File: src/rtl/bcd_stopwatch.sv
// Four-digit BCD stopwatch (SS.hh) clocked at 1 kHz, with start/stop/clear control.
// Build option: define BCD_STOPWATCH_LZB_EN to blank a leading zero in the tens-of-seconds digit.
//
// state   | meaning
// IDLE    | cleared, count 00.00, waiting for the first press
// RUN     | prescaler advancing, count steps every PRESCALE cycles
// STOPPED | count and prescaler held; also the saturated end state when WRAP=0
module bcd_stopwatch #(
  parameter int PRESCALE = 10,
  parameter int WRAP     = 0
) (
  input  logic       clk_1k_i,
  input  logic       rst_ni,
  input  logic       start_stop_i,
  input  logic       clear_i,
  output logic [3:0] digit0_o,
  output logic [3:0] digit1_o,
  output logic [3:0] digit2_o,
  output logic [3:0] digit3_o,
  output logic       digit0_en_o,
  output logic       digit1_en_o,
  output logic       digit2_en_o,
  output logic       digit3_en_o,
  output logic       running_o,
  output logic       sat_o
);

  typedef enum logic [1:0] {IDLE, RUN, STOPPED} state_t;

  localparam logic [9:0]  PRE_LAST = 10'(PRESCALE - 1);
  localparam logic [15:0] ALL_NINE = 16'h9999;

  state_t           state_q, state_d;
  logic [9:0]       pre_q, pre_d;
  logic [3:0][3:0]  dig_q, dig_d, dig_inc;
  logic             sat_q, sat_d;
  logic             ss_prev_q;
  logic             press;
  logic             carry;

  assign press = start_stop_i & ~ss_prev_q;

  always_ff @(posedge clk_1k_i or negedge rst_ni) begin
    if (!rst_ni) begin
      state_q   <= IDLE;
      pre_q     <= '0;
      dig_q     <= '0;
      sat_q     <= 1'b0;
      ss_prev_q <= 1'b1;
    end else begin
      state_q   <= state_d;
      pre_q     <= pre_d;
      dig_q     <= dig_d;
      sat_q     <= sat_d;
      ss_prev_q <= start_stop_i;
    end
  end

  // Ripple BCD increment: a digit moves only while every lower digit is rolling over from 9.
  always_comb begin
    dig_inc = dig_q;
    carry   = 1'b1;
    for (int i = 0; i < 4; i++) begin
      if (carry) begin
        if (dig_q[i] == 4'd9) begin
          dig_inc[i] = 4'd0;
        end else begin
          dig_inc[i] = dig_q[i] + 4'd1;
          carry      = 1'b0;
        end
      end
    end
  end

  always_comb begin
    state_d = state_q;
    pre_d   = pre_q;
    dig_d   = dig_q;
    sat_d   = sat_q;
    if (clear_i) begin
      state_d = IDLE;
      pre_d   = '0;
      dig_d   = '0;
      sat_d   = 1'b0;
    end else begin
      unique case (state_q)
        IDLE: begin
          if (press) state_d = RUN;
        end
        RUN: begin
          if (press) state_d = STOPPED;
          if (pre_q == PRE_LAST) begin
            pre_d = '0;
            if (WRAP == 0 && dig_q == ALL_NINE) begin
              state_d = STOPPED;
              sat_d   = 1'b1;
            end else begin
              dig_d = dig_inc;
              if (WRAP == 0 && dig_inc == ALL_NINE) begin
                state_d = STOPPED;
                sat_d   = 1'b1;
              end
            end
          end else begin
            pre_d = pre_q + 10'd1;
          end
        end
        STOPPED: begin
          if (press && !sat_q) state_d = RUN;
        end
        default: state_d = IDLE;
      endcase
    end
  end

  assign digit0_o    = dig_q[0];
  assign digit1_o    = dig_q[1];
  assign digit2_o    = dig_q[2];
  assign digit3_o    = dig_q[3];
  assign digit0_en_o = 1'b1;
  assign digit1_en_o = 1'b1;
  assign digit2_en_o = 1'b1;
`ifdef BCD_STOPWATCH_LZB_EN
  assign digit3_en_o = (dig_q[3] != 4'd0);
`else
  assign digit3_en_o = 1'b1;
`endif
  assign running_o   = (state_q == RUN);
  assign sat_o       = (WRAP == 0) ? sat_q : 1'b0;

endmodule

File: config.mk
export PLATFORM = asap7
export DESIGN_NAME = bcd_stopwatch
export DESIGN_NICKNAME = d
export VERILOG_FILES = /design/src/rtl/bcd_stopwatch.sv
export SDC_FILE = /design/constraint.sdc
export NUM_CORES = 1
export LEC_CHECK = 0
export ABC_AREA = 1
export BUFFER_PORTS_ARGS = -buffer_cell BUFx3_ASAP7_75t_R
export CELL_PAD_IN_SITES_DETAIL_PLACEMENT = 1
export CELL_PAD_IN_SITES_GLOBAL_PLACEMENT = 2
export CORE_MARGIN = 2
export CORE_UTILIZATION = 36
export CORNER = TC
export DETAILED_ROUTE_END_ITERATION = 6
export PLACE_DENSITY_LB_ADDON = 0.2
export SLEW_MARGIN = 10
export SYNTH_ARGS = -nofsm -noshare
export SYNTH_HDL_FRONTEND = slang
export SYNTH_SLANG_ARGS = --single-unit
File: constraint.sdc
# times in ps, capacitances in fF
create_clock -name clk_1k_i -period 329 [get_ports clk_1k_i]
set_clock_uncertainty 20 [all_clocks]
set_input_delay 16.45 -clock clk_1k_i [delete_from_list [all_inputs] [get_ports clk_1k_i]]
set_output_delay 16.45 -clock clk_1k_i [all_outputs]
set_load 5 [all_outputs]
==> metrics.cfg <==
[route]
drc_errors = 0
drtAntennaViolNets = 0
vias = 2453
wirelength_um = 722
dr.pass1.iters = 4
wl_per_cell_um = 1.67
via_per_inst = 5.68
first_iter_violations = 18

[clock_tree]
clk_latency_ps = 53
clkTransAtPathRegs_ps = 33
clkSinkCount = 30
cts.htree.levels = 2
clockBufferDepth = 2
cts_buffers = 5
cts_tree = built
ctsRootBufferMaster = BUFx2

[yosys]
synth_top_area_share_pct = 34.1
ys_seq_elements = 30
yosysTopAreaCell = DFFASRHQNx1
async_reset_ff_share_pct = 100
seq_area_frac_synth_pct = 34.1
synth_cell_types = 33
yosys_warnings = 1
synth_area_sq_um = 33.4
avgSynthCellArea_sq_um = 0.132
dominantRegCellSynth = DFFASRHQNx1
synthTopCellsByArea = DFFASRHQNx1 34%, NAND2x1 8.6%, NOR2x1 7.3%
synthCells = 253

[pwr]
power.density_nw_per_um2 = 4180
power.share.sequential_pct = 36.9
ir_worst_vdd_mv = 1.73
pwr-share-comb_pct = 17.5
p_switching_w = 0.0000649
switching_share_pct = 35.5
p_leak_nw = 41.4
pwr-share-clk_pct = 45.5
p_int_w = 0.000118

[critical_path]
reg2reg_depth = 13
crit_slowest_cell = DFFASRHQNx1
cp-start-kind = register
end_kind = register
r2r_slack_ps = -0.9
reg2reg_from = digit0_o[1]
crit_type = reg -> reg
worstPathMaxFanout = 8
required_ps = 343
cp_cell_sequence = BUFx3 > INVx5 > NOR2x2 > NAND2x2 > BUFx6f > OAI21x1 > NAND3x1 > NOR2x2 > NAND2x1 > NOR2x1 > AOI21x1 > OAI21x1 > AOI21x1
reg2reg_to = state_q[0]
worstPathArrival_ps = 344
cp_slowest_stage_delay_ps = 70

[die]
die_x_um = 13.6
die_h_um = 13.6
die_area_sq_um = 186
initial_core_util_pct = 37.0
coreArea_sq_um = 90.3
pin_count = 26
row_count = 35

[outcome]
status = finished, violations left
violations = setup timing

[flow_run]
drv_cap = 0

[global_route]
grt_max_degree = 31
grt_overflow_total = 0
grt_pass1_wl_um = 1180
grt_pass1_vias = 2428
track_usage_pct = 5.02

[sta]
setup_violations = 1
finalCritPeriodShare_pct = 100
tightest_slew_ps = 137
finalHoldViolations = 0
fin_ws_ps = -0.949
relSlewSlack_pct = 57.3
min_period_ps = 330
rsz0062_at_grt = yes
max_freq_mhz = 3030
maxSlewViolCount = 0
setup_tns_ps = -0.949

[cells_and_area]
fillerInstances = 658
nNetsFinal = 365
drive_gt1_share_pct = 38.4
finish.utilization_pct = 48.5
areaGrowthSynthToFinish_pct = 31.2
final_cell_mix = 65 x BUFx3, 34 x TIEHIx1, 31 x NAND2x1
final_common_cell = BUFx3
post-route-cell-area_sq_um = 43.8
n_antenna_cell = 0
finalNonFillerCells = 432

[placed_design]
place_hpwl_um = 556
dp_cells = 398
place_ws_ps = -8.33
port_buffers = 21
post_dp_cell_area_sq_um = 40.6
gp_congestion = 0.538

[hold_path]
holdCritStartpoint = start_stop_i
hp-class = in -> reg
holdPathStages = 5
min_delay_worst_endpoint = ss_prev_q

[routing by layer]
layer	vias to the layer above	wire length [um]	GRT usage [%]
M1	992	-	-
M2	1372	293	10.6
M3	67	371	10.7
M4	22	36	1.58
M5	0	21	1.26
M6	0	0	0
M7	-	0	0
[metrics by stage]
| stage | total power (W) | hold WS (ps) |
|---|---|---|
| 4_1_cts | 0.000184 | 5.47 |
| 2_1_floorplan | 0.0000940 | -30.2 |
| 3_5_place_dp | 0.0000993 | 1.17 |
| 5_1_grt | 0.000190 | 4.41 |
| 3_3_place_gp | 0.0000992 | 1.29 |
| 6_report | 0.000183 | 8.35 |
[how the worst max path moves through the flow]
stage	from	endpoint	slack [ps]	cells past startpoint
floorplan	digit0_o[1]	state_q[0]	-22	11
global placement	digit0_o[1]	state_q[0]	-5	12
detailed placement	digit0_o[1]	state_q[0]	-8	12
CTS	digit0_o[1]	state_q[0]	-3	14
global route	digit0_o[1]	state_q[0]	-15	13
finish	digit0_o[1]	state_q[0]	-0.9	13
[sequential cells by signal (all words and copies together), names as in the netlist]
register / count
digit3_o: 4
sat_o: 1
digit1_o: 4
pre_q: 10
digit0_o: 4
state_q: 2
ss_prev_q: 1
digit2_o: 4
[critical path, delay by kind of cell (launching register included)]
| kind | cells | cell delay (ps) |
|---|---|---|
| and+or+nand+nor | 6 | 104 |
| AOI/OAI and AO/OA | 4 | 54 |
| DFF | 1 | 70 |
| buffers and inverters | 3 | 61 |
[repair_timing]
| action | in CTS | in global routing |
|---|---|---|
| pin swaps | 8 | 4 |
| setup endpoints to repair | 18 | 19 |
| gates resized for setup | 4 | 3 |
| setup buffers | 8 | 7 |
| hold endpoints to repair | 42 | 0 |
| hold buffers | 10 | 0 |
| cloned | 1 | 0 |
[Yosys cell counts (2+ instances only)]
| cell | number |
|---|---|
| NAND2x1 | 33 |
| DFFASRHQNx1 | 30 |
| NOR2x1 | 28 |
| INVx1 | 24 |
| OAI21x1 | 15 |
| AOI21x1 | 12 |
| NAND3x1 | 12 |
| OAI22x1 | 12 |
| AND3x1 | 10 |
| AND2x2 | 9 |
| AO21x1 | 9 |
| INVx2 | 8 |
| BUFx2 | 7 |
| NOR2x2 | 5 |
| OA21x2 | 5 |
| XOR2x2 | 5 |
| NAND2x2 | 4 |
| OR3x1 | 4 |
| INVx4 | 3 |
| AND4x1 | 2 |
| BUFx4f | 2 |
| BUFx6f | 2 |
| INVx3 | 2 |
[power by group through the flow]
stage          sequential, W  combinational [W]  clock (W)
3_3_place_gp       0.0000699          0.0000294          0
6_report           0.0000676          0.0000321  0.0000834
2_1_floorplan      0.0000695          0.0000245          0
4_1_cts            0.0000676          0.0000319  0.0000848
5_1_grt            0.0000678          0.0000341  0.0000886
3_5_place_dp       0.0000698          0.0000295          0
[area by class of cell]
class / instances / area (sq um) / share of cell area [%]
inverter: 38 / 2.04 / 4.66
tap: 70 / 2.04 / 4.66
clock buffer: 7 / 0.773 / 1.76
sequential: 30 / 11.4 / 26.0
timing repair buffer: 81 / 7.29 / 16.6
multi-input combinational: 171 / 18.7 / 42.7
clock inverter: 1 / 0.0729 / 0.166
tie: 34 / 1.49 / 3.40
[cell families (layout without fill, tap and decap cells)]
family	after synthesis	in the layout	synth area share (%)
AND/OR/NAND/NOR	112	112	34.1
other	1	34	0.131
AO/OA/AOI/OAI	54	54	19.0
buffers and inverters	51	127	10.3
XOR/XNOR	5	5	2.40
flip-flops	30	30	34.1
Note: power is estimated with default switching activity, not from simulation.
